The PDK used here is IHP SG13G2 with a modified .lib file: the timing, capacitance and power values were changed, while the .lef, .gds and wire RC files are unchanged. All results below are for the modified .lib, and differ from what the original PDK gives.

**src/rtl/piso_serializer.sv**
```systemverilog
// Parallel-in/serial-out transmitter: accepts a WIDTH-bit word over valid/ready
// and shifts it out one bit per enabled clock with frame_start/frame_done markers.
module piso_serializer #(
  parameter int WIDTH     = 8,
  parameter bit MSB_FIRST = 1'b1
) (
  input  logic             clk,
  input  logic             rst,
  input  logic             load_valid,
  output logic             load_ready,
  input  logic [WIDTH-1:0] load_data,
  input  logic             ser_en,
  output logic             ser_out,
  output logic             ser_valid,
  output logic             frame_start,
  output logic             frame_done
);

  localparam int CNT_W = $clog2(WIDTH);
  localparam logic [CNT_W-1:0] LAST_CNT = CNT_W'(WIDTH - 1);

  typedef enum logic {
    IDLE,
    SHIFT
  } state_e;

  state_e             state_q, state_d;
  logic [WIDTH-1:0]   shift_q, shift_d;
  logic [CNT_W-1:0]   bit_cnt_q, bit_cnt_d;
  logic               frame_done_q, frame_done_d;
  logic               last_bit;
  logic               transfer;

  // The last bit being consumed frees the shifter on the same edge, which is
  // what lets a waiting word follow with no idle gap.
  assign last_bit   = (state_q == SHIFT) && (bit_cnt_q == LAST_CNT) && ser_en;
  assign load_ready = rst && ((state_q == IDLE) || last_bit);
  assign transfer   = load_valid && load_ready;

  always_comb begin
    // NOTE: every signal gets a default first so no path leaves it unassigned,
    // which would otherwise infer a latch.
    state_d      = state_q;
    shift_d      = shift_q;
    bit_cnt_d    = bit_cnt_q;
    frame_done_d = last_bit;

    if (transfer) begin
      state_d   = SHIFT;
      shift_d   = load_data;
      bit_cnt_d = '0;
    end else if ((state_q == SHIFT) && ser_en) begin
      if (last_bit) begin
        state_d   = IDLE;
        shift_d   = '0;
        bit_cnt_d = '0;
      end else begin
        if (MSB_FIRST) shift_d = {shift_q[WIDTH-2:0], 1'b0};
        else           shift_d = {1'b0, shift_q[WIDTH-1:1]};
        bit_cnt_d = bit_cnt_q + 1'b1;
      end
    end
  end

  always_ff @(posedge clk) begin
    // NOTE: non-blocking assignments so every flop samples pre-edge values,
    // independent of statement order.
    if (!rst) begin
      state_q      <= IDLE;
      shift_q      <= '0;
      bit_cnt_q    <= '0;
      frame_done_q <= 1'b0;
    end else begin
      state_q      <= state_d;
      shift_q      <= shift_d;
      bit_cnt_q    <= bit_cnt_d;
      frame_done_q <= frame_done_d;
    end
  end

  assign ser_valid   = (state_q == SHIFT);
  assign ser_out     = ser_valid && shift_q[MSB_FIRST ? WIDTH-1 : 0];
  assign frame_start = ser_valid && (bit_cnt_q == '0);
  assign frame_done  = frame_done_q;

endmodule

```
**config.mk**
```make
export PLATFORM = ihp-sg13g2
export DESIGN_NAME = piso_serializer
export DESIGN_NICKNAME = d
export VERILOG_FILES = /design/src/rtl/piso_serializer.sv
export SDC_FILE = /design/constraint.sdc
export NUM_CORES = 1
export LEC_CHECK = 0
export BUFFER_PORTS_ARGS = -buffer_cell sg13g2_buf_1
export CELL_PAD_IN_SITES_DETAIL_PLACEMENT = 1
export CELL_PAD_IN_SITES_GLOBAL_PLACEMENT = 2
export CORE_AREA = 30 30 93 96
export DETAILED_ROUTE_END_ITERATION = 6
export DIE_AREA = 0 0 123 126
export LIB_FILES = /design/modified/sg13g2_stdcell_typ_1p20V_25C.lib
export PLACE_DENSITY_LB_ADDON = 0.08
export SYNTH_ARGS = -nofsm -noshare
export SYNTH_HDL_FRONTEND = slang
export SYNTH_SLANG_ARGS = --single-unit
```
**constraint.sdc**
```tcl
create_clock -name clk -period 3 [get_ports clk]
set_input_delay 0.15 -clock clk [delete_from_list [all_inputs] [get_ports clk]]
set_output_delay 0.15 -clock clk [all_outputs]
set_load 0.02 [all_outputs]
```
**ihp-sg13g2_excerpts/config.mk**
```make
# Some lines of ihp-sg13g2/config.mk
# The design's config.mk overrides what is set with ?=.
export DONT_USE_CELLS += \
sg13g2_lgcp_1 \
sg13g2_sighold \
sg13g2_slgcp_1 \
sg13g2_dfrbp_2
export MIN_ROUTING_LAYER    ?= Metal2
export MAX_ROUTING_LAYER    ?= Metal5
```
**ihp-sg13g2_excerpts/tech.lef**
```lef
# Some lines of ihp-sg13g2/lef/sg13g2_tech.lef
LAYER Metal2
  TYPE ROUTING ;
  DIRECTION VERTICAL ;
  PITCH 0.48 ;
  WIDTH 0.20 ;
END Metal2
LAYER Metal3
  TYPE ROUTING ;
  DIRECTION HORIZONTAL ;
  PITCH 0.42 ;
  WIDTH 0.20 ;
END Metal3
LAYER Metal4
  TYPE ROUTING ;
  DIRECTION VERTICAL ;
  PITCH 0.48 ;
  WIDTH 0.20 ;
END Metal4
LAYER Metal5
  TYPE ROUTING ;
  DIRECTION HORIZONTAL ;
  PITCH 0.42 ;
  WIDTH 0.20 ;
END Metal5
# Some lines of ihp-sg13g2/lef/sg13g2_stdcell.lef
SITE CoreSite
  CLASS CORE ;
  SIZE 0.48 BY 3.78 ;
END CoreSite
```
**ihp-sg13g2_excerpts/setRC.tcl**
```tcl
# Some lines of ihp-sg13g2/setRC.tcl
# Resistance in kohm and capacitance in pF, per um of wire. Final timing uses extracted values instead.
set_layer_rc -layer Metal2 -resistance 2.53519E-03 -capacitance 1.69121E-04
set_layer_rc -layer Metal3 -resistance 1.54329E-03 -capacitance 1.82832E-04
set_layer_rc -layer Metal4 -resistance 6.31424E-04 -capacitance 1.66454E-04
set_layer_rc -layer Metal5 -resistance 6.84051E-04 -capacitance 8.57431E-05
set_wire_rc -signal -resistance 2.07259E-03 -capacitance 1.73072E-04
set_wire_rc -clock -resistance 2.48603E-03 -capacitance 1.44812E-04
```
**ihp-sg13g2_excerpts/modified/cells.lib**
```liberty
/* modified .lib: these are not the original PDK's values */
/* Excerpt of the modified library that the flow read. Cells: for some kinds of gate, the type with
   the most total area after synthesis of the first run. It also covers part of the worst setup path
   after layout of the first run. Delay tables are given for some arcs of that path, cut to the rows
   and columns near its slews and loads. Further tables are examples, with their first few index
   points only. Everything else is left out. */
/* /design/modified/sg13g2_stdcell_typ_1p20V_25C.lib (modified) */
library (sg13g2_stdcell_typ_1p20V_25C) {
  delay_model : table_lookup;
  capacitive_load_unit (1,pf);
  leakage_power_unit : "1pW";
  time_unit : "1ns";
  voltage_unit : "1V";
  nom_voltage : 1.2;
  power_lut_template (POWER_7x7ds1) {
    variable_1 : input_transition_time;
    variable_2 : total_output_net_capacitance;
  }
  lu_table_template (TIMING_DELAY_7x7ds1) {
    variable_1 : input_net_transition;
    variable_2 : total_output_net_capacitance;
  }
  power_lut_template (passive_POWER_7x1ds1) {
    variable_1 : input_transition_time;
  }
  cell (sg13g2_a21oi_1) {
    area : 9.072;
    cell_leakage_power : 194.611;
    pin (Y) {
      direction : "output";
      function : "!((A1*A2)+B1)";
      max_capacitance : 0.3;
      timing () {
        related_pin : "A2";
        timing_sense : negative_unate;
        timing_type : combinational;
        cell_rise (TIMING_DELAY_7x7ds1) {
          index_1 ("0.174, 0.3294, 0.6408");
          index_2 ("0.001, 0.0234, 0.039");
          values ( \
            "0.157214, 0.388537, 0.531971", \
            "0.192105, 0.465594, 0.618307", \
            "0.23487, 0.589325, 0.765549" \
          );
        }
      }
      internal_power () {
        related_pin : "B1";
        rise_power (POWER_7x7ds1) {
          index_1 ("0.0186, 0.0966, 0.174");
          index_2 ("0.001, 0.0234, 0.039");
          values ( \
            "0.00169768, 0.0020364, 0.00200516", \
            "0.00165268, 0.00184801, 0.00188437", \
            "0.00176926, 0.00179006, 0.0018351" \
          );
        }
      }
    }
    pin (A1) {
      direction : "input";
      capacitance : 0.00328517;
    }
    pin (A2) {
      direction : "input";
      capacitance : 0.00332394;
    }
    pin (B1) {
      direction : "input";
      capacitance : 0.00313734;
    }
  }
  cell (sg13g2_and3_1) {
    area : 12.7008;
    cell_leakage_power : 299.19;
    pin (X) {
      direction : "output";
      function : "(A*B*C)";
      max_capacitance : 0.3;
      timing () {
        related_pin : "A";
        timing_sense : positive_unate;
        timing_type : combinational;
        cell_rise (TIMING_DELAY_7x7ds1) {
          index_1 ("0.0186, 0.0966, 0.174");
          index_2 ("0.001, 0.0234, 0.039");
          values ( \
            "0.0773143, 0.142337, 0.180145", \
            "0.104662, 0.170123, 0.208179", \
            "0.12457, 0.191352, 0.229426" \
          );
        }
      }
    }
    pin (A) {
      direction : "input";
      capacitance : 0.00243429;
    }
    pin (B) {
      direction : "input";
      capacitance : 0.00241383;
    }
    pin (C) {
      direction : "input";
      capacitance : 0.00242158;
    }
  }
  cell (sg13g2_buf_1) {
    area : 7.2576;
    pin (X) {
      direction : "output";
      function : "A";
      max_capacitance : 0.3;
      timing () {
        related_pin : "A";
        timing_sense : positive_unate;
        timing_type : combinational;
        cell_rise (TIMING_DELAY_7x7ds1) {
          index_1 ("0.0186, 0.0966, 0.174, 0.3294");
          index_2 ("0.0234, 0.039");
          values ( \
            "0.177585, 0.244692", \
            "0.229811, 0.297027", \
            "0.263, 0.330088", \
            "0.312164, 0.379126" \
          );
        }
      }
    }
    pin (A) {
      direction : "input";
      capacitance : 0.00262553;
    }
  }
  cell (sg13g2_buf_2) {
    area : 9.072;
    cell_leakage_power : 432.077;
    pin (X) {
      direction : "output";
      function : "A";
      max_capacitance : 0.6;
    }
    pin (A) {
      direction : "input";
      capacitance : 0.00303834;
    }
  }
  cell (sg13g2_dfrbpq_1) {
    area : 48.9888;
    cell_leakage_power : 888.298;
    pin (Q) {
      direction : "output";
      function : "IQ";
      max_capacitance : 0.3;
      timing () {
        related_pin : "CLK";
        timing_sense : non_unate;
        timing_type : rising_edge;
        cell_rise (TIMING_DELAY_7x7ds1) {
          index_1 ("0.0186, 0.0966, 0.174");
          index_2 ("0.001, 0.0234, 0.039");
          values ( \
            "0.182885, 0.259221, 0.3099", \
            "0.226843, 0.303851, 0.354667", \
            "0.256876, 0.333742, 0.384545" \
          );
        }
      }
    }
    pin (CLK) {
      direction : "input";
      capacitance : 0.00282507;
      internal_power () {
        rise_power (passive_POWER_7x1ds1) {
          index_1 ("0.0186, 0.0966, 0.174");
          values ( \
            "0.010384, 0.0100209, 0.0100457" \
          );
        }
      }
    }
    pin (D) {
      direction : "input";
      capacitance : 0.00144801;
    }
    pin (RESET_B) {
      direction : "input";
      capacitance : 0.00518839;
    }
    ff (IQ,IQN) {
      clear : "RESET_B'";
      clocked_on : "CLK";
      next_state : "D";
    }
  }
  cell (sg13g2_inv_1) {
    area : 5.4432;
    cell_leakage_power : 153.728;
    pin (Y) {
      direction : "output";
      function : "!(A)";
      max_capacitance : 0.3;
      timing () {
        related_pin : "A";
        timing_sense : negative_unate;
        timing_type : combinational;
        cell_rise (TIMING_DELAY_7x7ds1) {
          index_1 ("0.0186, 0.0966");
          index_2 ("0.001, 0.0234, 0.039");
          values ( \
            "0.0320809, 0.132439, 0.199894", \
            "0.0621401, 0.198711, 0.268854" \
          );
        }
      }
    }
    pin (A) {
      direction : "input";
      capacitance : 0.00372769;
    }
  }
  cell (sg13g2_mux2_2) {
    area : 19.9584;
    cell_leakage_power : 838.181;
    pin (X) {
      direction : "output";
      function : "(!S*A0)+(S*A1)";
      max_capacitance : 0.6;
      timing () {
        related_pin : "A0";
        timing_sense : positive_unate;
        timing_type : combinational;
        cell_rise (TIMING_DELAY_7x7ds1) {
          index_1 ("0.0186, 0.0966, 0.174");
          index_2 ("0.001, 0.0468, 0.078");
          values ( \
            "0.0747095, 0.139242, 0.175938", \
            "0.105982, 0.170886, 0.207522", \
            "0.128701, 0.194968, 0.231592" \
          );
        }
      }
    }
    pin (A0) {
      direction : "input";
      capacitance : 0.00241171;
    }
    pin (A1) {
      direction : "input";
      capacitance : 0.00250148;
    }
    pin (S) {
      direction : "input";
      capacitance : 0.0043867;
    }
  }
  cell (sg13g2_nand2_1) {
    area : 7.2576;
    cell_leakage_power : 143.805;
    pin (Y) {
      direction : "output";
      function : "!(A*B)";
      max_capacitance : 0.3;
      internal_power () {
        related_pin : "B";
        rise_power (POWER_7x7ds1) {
          index_1 ("0.0186, 0.0966");
          index_2 ("0.001, 0.0234, 0.039");
          values ( \
            "0.00180306, 0.00193944, 0.00191662", \
            "0.00166205, 0.00181361, 0.00181841" \
          );
        }
      }
    }
    pin (A) {
      direction : "input";
      capacitance : 0.00274163;
    }
    pin (B) {
      direction : "input";
      capacitance : 0.00282921;
    }
  }
  cell (sg13g2_nand4_1) {
    area : 10.8864;
    pin (Y) {
      direction : "output";
      function : "!(A*B*C*D)";
      max_capacitance : 0.3;
      timing () {
        related_pin : "B";
        timing_sense : negative_unate;
        timing_type : combinational;
        cell_fall (TIMING_DELAY_7x7ds1) {
          index_1 ("0.0966, 0.174");
          index_2 ("0.001, 0.0234");
          values ( \
            "0.113612, 0.329033", \
            "0.135177, 0.364566" \
          );
        }
      }
    }
    pin (A) {
      direction : "input";
      capacitance : 0.00272748;
    }
    pin (B) {
      direction : "input";
      capacitance : 0.00285982;
    }
    pin (C) {
      direction : "input";
      capacitance : 0.00287762;
    }
    pin (D) {
      direction : "input";
      capacitance : 0.00284937;
    }
  }
  cell (sg13g2_nor2_1) {
    area : 7.2576;
    cell_leakage_power : 146.775;
    pin (Y) {
      direction : "output";
      function : "!(A+B)";
      max_capacitance : 0.3;
      timing () {
        related_pin : "A";
        timing_sense : negative_unate;
        timing_type : combinational;
        cell_rise (TIMING_DELAY_7x7ds1) {
          index_1 ("0.0186, 0.0966, 0.174");
          index_2 ("0.001, 0.0234, 0.039");
          values ( \
            "0.0398505, 0.164271, 0.249561", \
            "0.0623301, 0.193838, 0.279415", \
            "0.0745446, 0.219636, 0.306305" \
          );
        }
      }
    }
    pin (A) {
      direction : "input";
      capacitance : 0.00282783;
    }
    pin (B) {
      direction : "input";
      capacitance : 0.00271473;
    }
  }
  cell (sg13g2_o21ai_1) {
    area : 9.072;
    cell_leakage_power : 292.538;
    pin (Y) {
      direction : "output";
      function : "!((A1+A2)*B1)";
      max_capacitance : 0.3;
      timing () {
        related_pin : "A1";
        timing_sense : negative_unate;
        timing_type : combinational;
        cell_rise (TIMING_DELAY_7x7ds1) {
          index_1 ("0.0186, 0.0966, 0.174");
          index_2 ("0.001, 0.0234, 0.039");
          values ( \
            "0.0614942, 0.205737, 0.304505", \
            "0.0877204, 0.235549, 0.334578", \
            "0.104773, 0.261064, 0.360455" \
          );
        }
      }
    }
    pin (A1) {
      direction : "input";
      capacitance : 0.00293325;
    }
    pin (A2) {
      direction : "input";
      capacitance : 0.00290632;
    }
    pin (B1) {
      direction : "input";
      capacitance : 0.00279238;
    }
  }
  cell (sg13g2_tiehi) {
    area : 7.2576;
    cell_leakage_power : 133.552;
    pin (L_HI) {
      direction : "output";
      function : "1";
    }
  }
  cell (sg13g2_xor2_1) {
    area : 14.5152;
    cell_leakage_power : 323.43;
    pin (X) {
      direction : "output";
      function : "(A^B)";
      max_capacitance : 0.3;
      timing () {
        related_pin : "A";
        timing_sense : non_unate;
        timing_type : combinational;
        cell_rise (TIMING_DELAY_7x7ds1) {
          index_1 ("0.0186, 0.0966, 0.174");
          index_2 ("0.001, 0.0234");
          values ( \
            "0.0587262, 0.190667", \
            "0.0873396, 0.223767", \
            "0.10485, 0.25163" \
          );
        }
      }
    }
    pin (A) {
      direction : "input";
      capacitance : 0.00718159;
    }
    pin (B) {
      direction : "input";
      capacitance : 0.00641951;
    }
  }
}
```
The following results are with the modified .lib, not the original.
# Use of the excerpt's cells after synthesis of the first run
# synth_cells_by_type
cell	count	area_um2
dfrbpq_1	13	636.9
a21oi_1	10	90.7
nand2_1	8	58.1
xor2_1	2	29.0
inv_1	5	27.2
nand4_1	2	21.8
nor2_1	3	21.8
mux2_2	1	20.0
buf_2	2	18.1
and3_1	1	12.7
o21ai_1	1	9.1
tiehi	1	7.3
types not in the excerpt (8)	18	199.3
total	67	1151.8

# Slew, load and delay along the final worst setup path of the first run
# Extracted parasitics: loads include the wires, and delays are computed at the effective capacitance, not at the whole load.
# layout_path_start
path_kind	flip-flop to output port
launch_clk_at_ns	0.2919
# layout_arcs
cell	arc	edges	wire_delay_in_ns	input_slew_ns	fanout	load_cap_pF	arc_delay_ns	t_out_ns
dfrbpq_1	CLK -> Q	rise -> rise	0.0000	0.1267	7	0.0318	0.3424	0.6343
nand4_1	B -> Y	rise -> fall	0.0006	0.1572	3	0.0164	0.2865	0.9214
a21oi_1	A2 -> Y	fall -> rise	0.0001	0.2529	1	0.0074	0.2470	1.1684
buf_1	A -> X	rise -> rise	0.0001	0.1690	1	0.0237	0.2619	1.4304
# layout_capture
arrival_ns	1.4308
required_time_ns	2.8500
path_slack_ns	1.4192

The following results are with the modified .lib, not the original.
==> results of run 1 <==
-- through the flow --
stage                     util, %  area, um2
after floorplan                 -       1239
after global placement      33.53       1344
after detailed placement    33.53       1344
after CTS                   34.43       1381
after global routing        34.43       1381
final                       34.43       1381
-- how the worst max path moves through the flow --
| stage | from | end | slack [ns] | cells past startpoint |
|---|---|---|---|---|
| after global routing | bit_cnt_q[0] | shift_q[4] | 1.24 | 5 |
| after floorplan | bit_cnt_q[0] | shift_q[1] | 1.82 | 4 |
| after detailed placement | ser_en | shift_q[6] | 1.42 | 6 |
| after global placement | ser_en | shift_q[6] | 1.44 | 6 |
| after CTS | ser_valid | frame_start | 1.38 | 4 |
| final | bit_cnt_q[0] | load_ready | 1.42 | 3 |
-- worst reg2reg max path: stages, from the launching register on --
cell	delay, ns
sg13g2_dfrbpq_1	0.34
sg13g2_nand4_1	0.29
sg13g2_a21oi_2	0.20
sg13g2_buf_1	0.30
sg13g2_nand2_1	0.12
sg13g2_a21oi_1	0.13
-- state kept, by name (all words and copies together), names as in the netlist --
name        flops
frame_done      1
bit_cnt_q       3
shift_q         8
ser_valid       1
-- logic make-up (layout without fill, tap and decap cells) --
logic type | count (synthesis) | after routing
and+or+nand+nor | 21 | 21
AOI/OAI and AO/OA | 20 | 20
DFF | 13 | 13
buffers and inverters | 8 | 28
xor gates and xnor gates | 2 | 2
muxes | 2 | 2
other | 1 | 13
-- cell type report --
class / count / area, um2
tie cells: 13 / 94.35
flip-flops and latches: 13 / 636.9
inverters: 5 / 27.22
clock buffers: 4 / 36.29
multi-input cells: 45 / 448.2
repair buffers: 19 / 137.9
fillers: 309 / 2629
-- report_power, final --
| group | internal (mW) | switching (mW) |
|---|---|---|
| registers | 0.224 | 0.00389 |
| logic | 0.00908 | 0.0167 |
| clock network | 0.0292 | 0.0372 |
-- synth_stat cells (all sizes together) (2+ instances only) --
library cell / instances / area share, %
a21oi: 11 / 9.1
nand4: 2 / 1.9
nand3: 3 / 2.4
nor2: 3 / 1.9
inv: 5 / 2.4
xor2: 2 / 2.5
dfrbpq: 13 / 55
mux2: 2 / 3.3
nand2: 8 / 5.0
a22oi: 8 / 7.5
nor3: 2 / 1.6
buf: 3 / 2.8
-- cells in the final DEF (no fill, tap or decap), types with 2 or more instances in the layout --
cell type	n
sg13g2_buf_1	19
sg13g2_dfrbpq_1	13
sg13g2_tiehi	13
sg13g2_a21oi_1	10
sg13g2_a22oi_1	8
sg13g2_nand2_1	8
sg13g2_inv_1	5
sg13g2_buf_2	4
sg13g2_nand3_1	3
sg13g2_nor2_1	3
sg13g2_nand4_1	2
sg13g2_nor3_1	2
sg13g2_xor2_1	2
-- layer usage --
metal	track usage, %	share of wire [%]
Metal2	4.870	51
Metal3	3.579	49
Metal5	0	0
Metal4	0	0
==> flow_summary.rst, run 1 <==
.. list-table::
   :header-rows: 1

   * - Metric
     - Value
   * - Result of the run
     - finished clean
   * - Cell-by-cell listing of the critical path
     - nand4_1 -> a21oi_1 -> buf_1
   * - Post-synthesis simple-gate area fraction
     - 15.59%
   * - R2r setup slk
     - 1.45 ns
   * - Startpoint of the lowest-slack register-to-register path
     - bit_cnt_q[0]
   * - Total power
     - 0.3209 mW
   * - Number of port buffers
     - 16
   * - Inst Count DP
     - 95
   * - Well Taps
     - 0
   * - Number of buffers added by the clock tree synthesis step
     - 3
   * - Data arrival time at the worst-slack endpoint
     - 1.43 ns
   * - Share of layout cells above drive strength 1
     - 6.061%
   * - Vertical die dimension
     - 126 um
   * - Cell Rows
     - 17
   * - DR DRC count
     - 0
   * - Buffer count from post-CTS setup fixing
     - 0
   * - Number of ports placed on the die boundary
     - 17
   * - Standard cell with the maximum stage delay on the critical path
     - sg13g2_dfrbpq_1
   * - Number of routed nets with antenna violations
     - 0
   * - Depth of the worst hold-timing path
     - 3
   * - Maximum single-stage delay on the critical path
     - 0.34 ns
   * - Power density over cell area
     - 232.4 mW/mm2
   * - Worst slew margin relative to its limit
     - 89.91%
   * - Worst Hold End
     - shift_q[5]
   * - Tightest Pin Transition
     - 0.2529 ns
   * - Worst skew pair latency
     - 0.29 ns
   * - Crit path capture type
     - primary output
   * - Wire length per cell after detailed routing
     - 22.95 um
   * - Unique masters post-synth
     - 20
   * - Critical path class
     - flip-flop to primary output
   * - Clock tree root buffer cell
     - sg13g2_buf_2
   * - Length in cells of the worst reg-to-reg path
     - 5
   * - Antenna violations before repair
     - 0
   * - Wire length on Metal4
     - 0 um
   * - Final instance count without filler cells
     - 99
   * - Xor and xnor fraction of the mapped netlist area
     - 2.520%
   * - Metal2 WL
     - 1.162 mm
   * - Worst clock skew on the final layout
     - 0.01422 ns
   * - Portion of netlist area occupied by mux cells
     - 3.308%
   * - Via count of the routed design
     - 507
   * - Average instance area after synthesis
     - 17.20 um2
   * - Crit share post-route
     - 52.70%
   * - Compound-cell area share of the yosys netlist
     - 17.46%
   * - Required time of the critical path
     - 2.85 ns
   * - Dominant synthesized flop cell
     - sg13g2_dfrbpq_1
   * - Clock tree from TritonCTS
     - built
   * - Fmax
     - 0.6326 GHz
   * - Final hold slack
     - 0.08794 ns
   * - Total overflow reported by the global router
     - 0
   * - Vias per Instance
     - 5.121
   * - Buffers plus inverters on the worst setup path
     - 1
   * - Max-capacitance violation count
     - 0
   * - Total length of routed wires
     - 2.272 mm
   * - CP Launch Type
     - flip-flop
   * - Part of the Yosys area used for sequential elements
     - 55.29%
   * - FF+latch count, synth
     - 13
   * - Class of the tightest hold or removal check
     - input pin to flip-flop
   * - Total routing resource utilization after global routing
     - 2.075%
   * - Max Buffers Root-to-Sink
     - 2
   * - Initial Utilization
     - 28.73%
   * - CP Max Fanout
     - 7
   * - Largest net degree at the start of global routing
     - 9
   * - Global-route wire length before repair
     - 3.463 mm
   * - Pre-antenna DRT Iters
     - 4
   * - Routed length on Metal3
     - 1.109 mm
   * - Hold-fix buffers, CTS
     - 0
   * - Signed area change from the synthesized netlist to the final layout
     - 19.84%
   * - Core area
     - 0.004010 mm2
   * - Setup repair after global routing missed its margin
     - no
   * - Mapped Area
     - 0.001152 mm2
   * - Worst Setup Slack, final
     - 1.419 ns
   * - Via count of the first global-routing pass
     - 568
   * - Number of DRC markers after the initial detailed-route iteration
     - 19
   * - Post-detailed-placement half-perimeter wirelength
     - 1.845 mm
   * - Ys Warns
     - 1
   * - Final antenna diode count
     - 0
   * - Static leakage
     - 355.3 nW
   * - Clock Pin Slew Worst Setup and Hold Paths
     - 0.13 ns
   * - Main combinational cell family by area after synthesis
     - compound AO/OA/AOI/OAI gates
   * - Final weighted congestion of routability-driven global placement
     - 0.4927
   * - Worst IR drop on VDD
     - 1.548 mV
   * - Pins over their fanout limit
     - 0
   * - Clock Sinks
     - 13
   * - Max-slew violation count
     - 0
   * - Final Hold Violating Endpoints
     - 0
   * - Final nets
     - 112
   * - Crit path time final
     - 1.581 ns
   * - Clock H-tree levels
     - 1
   * - Gate family responsible for the most delay along the worst path
     - flip-flops
   * - Worst hold start
     - load_data[5]
   * - Post-cts repair resize count
     - 0
   * - Setup_tns
     - 0 ns
   * - Die boundary width
     - 123 um
   * - Capturing point of the worst reg2reg path
     - shift_q[2]
   * - Final-report setup violation count
     - 0
   * - Place WS
     - 1.424 ns
   * - DIE AREA
     - 0.01550 mm2
   * - Synth Instances
     - 67
Power figures use the tool's default switching activity.
==> inputs of run 2 (changes only) <==
--- a/config.mk
+++ b/config.mk
@@ -5,12 +5,13 @@
 export SDC_FILE = /design/constraint.sdc
 export NUM_CORES = 1
 export LEC_CHECK = 0
+export ABC_AREA = 1
 export BUFFER_PORTS_ARGS = -buffer_cell sg13g2_buf_1
 export CELL_PAD_IN_SITES_DETAIL_PLACEMENT = 1
 export CELL_PAD_IN_SITES_GLOBAL_PLACEMENT = 2
-export CORE_AREA = 30 30 93 96
+export CORE_MARGIN = 30
+export CORE_UTILIZATION = 34
 export DETAILED_ROUTE_END_ITERATION = 6
-export DIE_AREA = 0 0 123 126
 export LIB_FILES = /design/modified/sg13g2_stdcell_typ_1p20V_25C.lib
 export PLACE_DENSITY_LB_ADDON = 0.08
 export SYNTH_ARGS = -nofsm -noshare
==> constraint.sdc (replaced) <==
create_clock -name clk -period 1.6 [get_ports clk]
set_input_delay 0.08 -clock clk [delete_from_list [all_inputs] [get_ports clk]]
set_output_delay 0.08 -clock clk [all_outputs]
set_load 0.02 [all_outputs]
The following results are with the modified .lib, not the original.
==> run 2 against run 1 <==
  * Sequential share of layout area is 8.6 points lower
  * Clock power is 96% higher
  * Via count is 30% higher
  * Cell count is 36% higher
  * Final area is 23% higher
  * Critical path type is now flip-flop to flip-flop
  * Largest power group unchanged
  * Highest routed layer is now Metal4
==> flow_summary.rst, run 2 <==
.. list-table::
   :header-rows: 1

   * - Metric
     - Value
   * - Leading area contributor after synthesis
     - sg13g2_dfrbpq_1 (unchanged)
   * - Register with the most flip-flops
     - shift_q (unchanged)
   * - Ys Warns
     - 1 (unchanged)
   * - Number of ports placed on the die boundary
     - 17 (unchanged)
   * - Worst Setup Slack, final
     - 0.2128 ns (was 1.419 ns)
   * - Place WS
     - 0.2720 ns (was 1.424 ns)
   * - Max Buffers Root-to-Sink
     - 2 (unchanged)
   * - Final-report setup violation count
     - 0 (unchanged)
   * - Pins over their fanout limit
     - 0 (unchanged)
   * - Part of the Yosys area used for sequential elements
     - 45.12% (was 55.29%)
   * - Most frequent cells in the layout
     - 23 x sg13g2_buf_1, 16 x sg13g2_nor3_1, 13 x sg13g2_inv_1, 13 x sg13g2_dfrbpq_1, 13 x sg13g2_tiehi (was 19 x sg13g2_buf_1, 13 x sg13g2_dfrbpq_1, 13 x sg13g2_tiehi)
   * - Core area
     - 0.003861 mm2 (was 0.004010 mm2)
   * - Antenna violations before repair
     - 0 (unchanged)
   * - Worst hold start
     - load_data[0] (was load_data[5])
   * - Final Hold Violating Endpoints
     - 0 (unchanged)
   * - Ranking of synthesized cells by area
     - sg13g2_dfrbpq_1 45%, sg13g2_nor3_2 10%, sg13g2_nor3_1 10% (was sg13g2_dfrbpq_1 55%, sg13g2_a21oi_1 7.9%, sg13g2_a22oi_1 7.5%)
   * - Fmax
     - 0.7209 GHz
   * - Well Taps
     - 0 (unchanged)
   * - Startpoint of the most critical setup path
     - ser_valid (was bit_cnt_q[0])
   * - Clock tree root buffer cell
     - sg13g2_buf_2 (unchanged)
   * - Worst skew pair latency
     - 0.30 ns (was 0.29 ns)
   * - Clock tree from TritonCTS
     - built (unchanged)
   * - Clock Sinks
     - 13 (unchanged)
   * - Most numerous cell in the Yosys netlist
     - sg13g2_nor3_1 (was sg13g2_dfrbpq_1)
   * - Crit path time final
     - 1.387 ns
   * - Static leakage
     - 285.3 nW (was 355.3 nW)
   * - Critical path class
     - flip-flop to flip-flop (was flip-flop to primary output)
   * - Max-capacitance violation count
     - 0 (unchanged)
   * - Number of buffers added by the clock tree synthesis step
     - 3 (unchanged)
   * - Worst clock skew on the final layout
     - 0.01813 ns (was 0.01422 ns)
   * - DR DRC count
     - 0 (unchanged)
   * - Final antenna diode count
     - 0 (unchanged)
   * - Worst IR drop on VDD
     - 7.700 mV (was 1.548 mV)
   * - Clock H-tree levels
     - 1 (unchanged)
   * - Synth Instances
     - 95 (was 67)
   * - Total length of routed wires
     - 2.756 mm (was 2.272 mm)
   * - Total overflow reported by the global router
     - 0 (unchanged)
   * - Number of DRC markers after the initial detailed-route iteration
     - 53 (was 19)
   * - Total routing resource utilization after global routing
     - 2.586% (was 2.075%)
   * - Result of the run
     - finished clean (unchanged)
   * - CP Max Fanout
     - 8 (was 7)
   * - Data arrival time at the worst-slack endpoint
     - 1.54 ns (was 1.43 ns)
   * - Wire length per cell after detailed routing
     - 20.41 um (was 22.95 um)
   * - Final weighted congestion of routability-driven global placement
     - 0.4737 (was 0.4927)
   * - Cell Rows
     - 16 (was 17)
   * - Vertical die dimension
     - 124.4 um (was 126 um)
   * - Average instance area after synthesis
     - 14.86 um2 (was 17.20 um2)
   * - Max-slew violation count
     - 0 (unchanged)
   * - Required time of the critical path
     - 1.76 ns (was 2.85 ns)
   * - Setup_tns
     - 0 ns (unchanged)
   * - Filler cells
     - 299 (was 309)
   * - Initial Utilization
     - 36.56% (was 28.73%)
   * - Clock Pin Slew Worst Setup and Hold Paths
     - 0.14 ns (was 0.13 ns)
   * - Power density over cell area
     - 364.0 mW/mm2 (was 232.4 mW/mm2)
   * - Number of flip-flops under the largest register name
     - 8 (unchanged)
   * - Crit path capture type
     - flip-flop (was primary output)
   * - Share of Yosys cell area claimed by the top area cell type
     - 45.12% (was 55.29%)
   * - Setup repair after global routing missed its margin
     - no (unchanged)
   * - Signed area change from the synthesized netlist to the final layout
     - 20.31% (was 19.84%)
   * - Via count of the routed design
     - 659 (was 507)
   * - Unique masters post-synth
     - 15 (was 20)
   * - CP Launch Type
     - flip-flop (unchanged)
   * - Dominant synthesized flop cell
     - sg13g2_dfrbpq_1 (unchanged)
   * - Most common library cells after synthesis
     - 16 x sg13g2_nor3_1, 13 x sg13g2_dfrbpq_1, 13 x sg13g2_inv_1 (was 13 x sg13g2_dfrbpq_1, 10 x sg13g2_a21oi_1, 8 x sg13g2_a22oi_1, 8 x sg13g2_nand2_1, 5 x sg13g2_inv_1)
   * - Number of routed nets with antenna violations
     - 0 (unchanged)
   * - Tightest Pin Transition
     - 0.2155 ns (was 0.2529 ns)
   * - Share of layout cells above drive strength 1
     - 14.07% (was 6.061%)
   * - DIE AREA
     - 0.01548 mm2 (was 0.01550 mm2)
   * - Buffer count from post-CTS setup fixing
     - 0 (unchanged)
   * - Most common library cell in the layout ignoring fill and taps
     - sg13g2_buf_1 (unchanged)
   * - Via count of the first global-routing pass
     - 717 (was 568)
   * - Registers with the most flip-flops
     - shift_q x8, bit_cnt_q x3 (unchanged)
   * - Worst slew margin relative to its limit
     - 91.40% (was 89.91%)
   * - Vias per Instance
     - 4.881 (was 5.121)
   * - Die boundary width
     - 124.4 um (was 123 um)
   * - Mapped Area
     - 0.001412 mm2 (was 0.001152 mm2)
   * - Final nets
     - 148 (was 112)
   * - Pre-antenna DRT Iters
     - 4 (unchanged)
   * - Crit share post-route
     - 86.70%
   * - Post-detailed-placement half-perimeter wirelength
     - 2.219 mm (was 1.845 mm)
   * - Class of the tightest hold or removal check
     - input pin to flip-flop (unchanged)
   * - Global-route wire length before repair
     - 4.399 mm (was 3.463 mm)
   * - FF+latch count, synth
     - 13 (unchanged)
   * - Largest net degree at the start of global routing
     - 9 (unchanged)
   * - Number of port buffers
     - 16 (unchanged)
   * - Startpoint of the lowest-slack register-to-register path
     - ser_valid (was bit_cnt_q[0])
## run 2: changes by cell type after synthesis, moves of 3 or more
cell            delta
sg13g2_inv_1       +8
sg13g2_a21oi_1    -10
sg13g2_nand3_1     -3
sg13g2_nor2b_1     +7
sg13g2_nor2_1      +6
sg13g2_nor3_1     +14
sg13g2_and2_1      +8
sg13g2_a22oi_1     -8
sg13g2_nor3_2      +9
## run 2: area by class of cell
class	instances	area, um2	area share [%]
Inverter	13	70.76	4.167
Clock buffer	4	36.29	2.137
Multi-Input combinational cell	65	642.3	37.82
Timing Repair Buffer	27	217.7	12.82
Sequential cell	13	636.9	37.50
Tie cell	13	94.35	5.556
## run 2: cell families after synthesis
family / count (synthesis) / synth area share (%)
buf+inv: 16 / 8.869
simple gates: 64 / 44.86
flops: 13 / 45.12
other cells: 1 / 0.5141
compound gates: 1 / 0.6427
## run 2: worst paths after layout
check	endpoint	slack (ns)	cells past startpoint
setup reg to reg	shift_q[4]	0.21	8
setup / recovery	shift_q[4]	0.21	8
hold / removal	shift_q[0]	0.05	4
hold reg to reg	bit_cnt_q[1]	0.41	2
## run 2: power by group
group / switching, mW / internal, mW / total [mW]
registers: 0.00514 / 0.418 / 0.423
clock network: 0.0758 / 0.0550 / 0.131
logic: 0.0351 / 0.0287 / 0.0638
total: 0.116 / 0.502 / 0.618
## run 2: timing repair
action | 4_1_cts | 5_1_grt
endpoints found under the hold margin | 1 | 2
gates resized for setup | 0 | 0
hold buffers | 1 | 1
## run 2: metrics by stage
stage | power (mW) | hold slack [ns] | util, % | std cells | area, um2
finish | 0.6182 | 0.04963 | 43.99 | 135 | 1698
global route | 0.6489 | 0.02298 | 43.99 | 135 | 1698
CTS | 0.6288 | 0.0008417 | 43.56 | 134 | 1682
detailed placement | 0.4980 | 0.3377 | 42.20 | 129 | 1629
global placement | 0.4973 | 0.3306 | 42.20 | 129 | 1629
floorplan | 0.4792 | 0.1693 | - | 107 | 1499
## run 2: metal layers
layer	routed length, um	vias up	global-route usage (%)
Metal2	1589	274	6.986
Metal3	1141	4	3.730
Metal1	-	381	-
Metal4	25	0	0
Metal5	0	-	0
## run 2: worst max-delay path: stages (launching register included)
cell and delay, ns:
sg13g2_dfrbpq_1 0.31, sg13g2_nand2_2 0.11, sg13g2_nor3_2 0.12, sg13g2_nor2b_2 0.06, sg13g2_nor3_2 0.16, sg13g2_buf_1 0.29, sg13g2_and2_1 0.12, sg13g2_nor3_2 0.04
sg13g2_nor2b_1 0.04
==> inputs of run 3 (changes only) <==
==> constraint.sdc (replaced) <==
create_clock -name clk -period 1.5 [get_ports clk]
set_input_delay 0.075 -clock clk [delete_from_list [all_inputs] [get_ports clk]]
set_output_delay 0.075 -clock clk [all_outputs]
set_load 0.02 [all_outputs]
The following results are with the modified .lib, not the original.
==> run 3 against run 2 <==
  * Core utilization decreased by 0.85 points
  * Critical path type unchanged
  * Die area did not move
  * Sequential share of layout area rose by 0.74 points
  * Clock skew fell by 0.013 ns
  * Combinational power rose by 3%
  * Maximum frequency rose by 1.8%
  * Cell count is 1.5% lower
  * Critical path depth is the same
  * Global-route usage grew 0.13 points
  * Setup slack got worse by 0.076 ns
  * Worst hold slack got worse by 0.025 ns
==> flow_summary.rst, run 3 (synthesized netlist as in run 2, its figures left out) <==
.. list-table::
   :header-rows: 1

   * - Metric
     - Value
   * - Vias per Instance
     - 4.985 (was 4.881)
   * - Cell Area, Placed
     - 0.001628 mm2 (was 0.001629 mm2)
   * - Number of DRC markers after the initial detailed-route iteration
     - 32 (was 53)
   * - Most frequent cells in the layout
     - 23 x sg13g2_buf_1, 16 x sg13g2_nor3_1, 13 x sg13g2_inv_1, 13 x sg13g2_dfrbpq_1, 13 x sg13g2_tiehi (unchanged)
   * - Total power
     - 0.6526 mW (was 0.6182 mW)
   * - Depth of the worst hold-timing path
     - 3 (was 4)
   * - Number of ports placed on the die boundary
     - 17 (unchanged)
   * - Hold-fix buffers, CTS
     - 0 (was 1)
   * - Vertical die dimension
     - 124.4 um (unchanged)
   * - Signed area change from the synthesized netlist to the final layout
     - 17.99% (was 20.31%)
   * - Final Hold Violating Endpoints
     - 0 (unchanged)
   * - Crit path capture type
     - flip-flop (unchanged)
   * - Register with the most flip-flops
     - shift_q (unchanged)
   * - Worst Setup Slack, final
     - 0.1369 ns (was 0.2128 ns)
   * - Total routing resource utilization after global routing
     - 2.715% (was 2.586%)
   * - Core area
     - 0.003861 mm2 (unchanged)
   * - Final weighted congestion of routability-driven global placement
     - 0.4738 (was 0.4737)
   * - Number of port buffers
     - 16 (unchanged)
   * - Result of the run
     - finished clean (unchanged)
   * - Global-route wire length before repair
     - 4.730 mm (was 4.399 mm)
   * - Fin util
     - 43.14% (was 43.99%)
   * - Worst clock skew on the final layout
     - 0.005339 ns (was 0.01813 ns)
   * - Inst Count DP
     - 129 (unchanged)
   * - Worst skew pair latency
     - 0.29 ns (was 0.30 ns)
   * - Required time of the critical path
     - 1.68 ns (was 1.76 ns)
   * - Total length of routed wires
     - 2.839 mm (was 2.756 mm)
   * - Number of buffers added by the clock tree synthesis step
     - 3 (unchanged)
   * - Clock H-tree levels
     - 1 (unchanged)
   * - Class of the tightest hold or removal check
     - input pin to flip-flop (unchanged)
   * - Final-report setup violation count
     - 0 (unchanged)
   * - Fmax
     - 0.7336 GHz (was 0.7209 GHz)
   * - Tightest Pin Transition
     - 0.2211 ns (was 0.2155 ns)
   * - Registers with the most flip-flops
     - shift_q x8, bit_cnt_q x3 (unchanged)
   * - Pins over their fanout limit
     - 0 (unchanged)
   * - Static leakage
     - 281.6 nW (was 285.3 nW)
   * - Worst slew margin relative to its limit
     - 91.18% (was 91.40%)
   * - Clock tree from TritonCTS
     - built (unchanged)
   * - Die boundary width
     - 124.4 um (unchanged)
   * - Max-capacitance violation count
     - 0 (unchanged)
   * - Share of layout cells above drive strength 1
     - 14.29% (was 14.07%)
   * - CP Max Fanout
     - 8 (unchanged)
   * - Design Area, Final
     - 0.001666 mm2 (was 0.001698 mm2)
   * - Total overflow reported by the global router
     - 0 (unchanged)
   * - Via count of the first global-routing pass
     - 771 (was 717)
   * - Final antenna diode count
     - 0 (unchanged)
   * - Wire length per cell after detailed routing
     - 21.35 um (was 20.41 um)
   * - Number of flip-flops under the largest register name
     - 8 (unchanged)
   * - Critical path class
     - flip-flop to flip-flop (unchanged)
   * - Clock Pin Slew Worst Setup and Hold Paths
     - 0.13 ns (was 0.14 ns)
   * - Pre-antenna DRT Iters
     - 3 (was 4)
   * - Crit path time final
     - 1.363 ns (was 1.387 ns)
   * - Post-cts repair resize count
     - 0 (unchanged)
   * - Post-detailed-placement half-perimeter wirelength
     - 2.367 mm (was 2.219 mm)
   * - Cell Rows
     - 16 (unchanged)
   * - Place WS
     - 0.1024 ns (was 0.2720 ns)
   * - Setup repair after global routing missed its margin
     - yes (was no)
   * - Crit share post-route
     - 90.87% (was 86.70%)
   * - Length in cells of the worst reg-to-reg path
     - 8 (unchanged)
   * - Worst IR drop on VDD
     - 2.512 mV (was 7.700 mV)
   * - Final nets
     - 146 (was 148)
   * - Clock tree root buffer cell
     - sg13g2_buf_2 (unchanged)
   * - CP Launch Type
     - flip-flop (unchanged)
   * - Most common library cell in the layout ignoring fill and taps
     - sg13g2_buf_1 (unchanged)
   * - Buffer count from post-CTS setup fixing
     - 0 (unchanged)
   * - DR DRC count
     - 0 (unchanged)
   * - Final instance count without filler cells
     - 133 (was 135)
   * - Antenna violations before repair
     - 0 (unchanged)
   * - Power density over cell area
     - 391.8 mW/mm2 (was 364.0 mW/mm2)
   * - Clock Sinks
     - 13 (unchanged)
   * - Largest net degree at the start of global routing
     - 9 (unchanged)
   * - DIE AREA
     - 0.01548 mm2 (unchanged)
   * - Well Taps
     - 0 (unchanged)
   * - Via count of the routed design
     - 663 (was 659)
   * - Data arrival time at the worst-slack endpoint
     - 1.54 ns (about the same)
   * - Max Buffers Root-to-Sink
     - 2 (unchanged)
   * - Initial Utilization
     - 36.56% (unchanged)
   * - Number of routed nets with antenna violations
     - 0 (unchanged)
   * - Max-slew violation count
     - 0 (unchanged)
==> run 3: cell count changes in the layout (fill, tap and decap cells not counted), sizes merged <==
| cell | change |
|---|---|
| dlygate4sd3 | -2 |
==> run 3: per-layer routing <==
| metal | wire [um] | global-route usage [%] | vias to the layer above |
|---|---|---|---|
| Metal5 | 0 | 0 | - |
| Metal4 | 2 | 0 | 0 |
| Metal1 | - | - | 376 |
| Metal3 | 1153 | 4.025 | 2 |
| Metal2 | 1683 | 7.191 | 285 |
==> run 3: report_power, final <==
| part | switching (mW) | internal (mW) |
|---|---|---|
| clock | 0.0770 | 0.0585 |
| combinational | 0.0380 | 0.0276 |
| sequential | 0.00516 | 0.446 |
| total | 0.120 | 0.532 |
==> run 3: path summary, 6_finish.rpt <==
check,from,endpoint,slack [ns]
setup / recovery,ser_valid,shift_q[3],0.14
hold / removal,load_valid,ser_valid,0.02
hold reg to reg,bit_cnt_q[2],bit_cnt_q[2],0.42
setup reg to reg,ser_valid,shift_q[3],0.14
==> run 3: cell type report <==
type | instances | area [um2]
Sequential cell | 13 | 636.9
Tie cell | 13 | 94.35
Fill cell | 312 | 2195
Timing Repair Buffer | 25 | 185.1
Multi-Input combinational cell | 65 | 642.3
Inverter | 13 | 70.76
Clock buffer | 4 | 36.29
==> run 3: critical path, stage by stage, from the launching register on <==
cell and delay (ns):
sg13g2_dfrbpq_1 0.30, sg13g2_nand2_2 0.11, sg13g2_nor3_2 0.13, sg13g2_nor2b_2 0.06, sg13g2_nor3_2 0.18, sg13g2_buf_2 0.27, sg13g2_nor3_1 0.07, sg13g2_nor3_2 0.10
sg13g2_nor2b_1 0.04
==> run 3: per-stage QoR <==
stage	TNS [ns]	hold slack, ns
floorplan	0	0.1643
CTS	0	0.01256
finish	0	0.02500
global route	-0.02088	0.01471
detailed placement	0	0.3397
global placement	0	0.3201
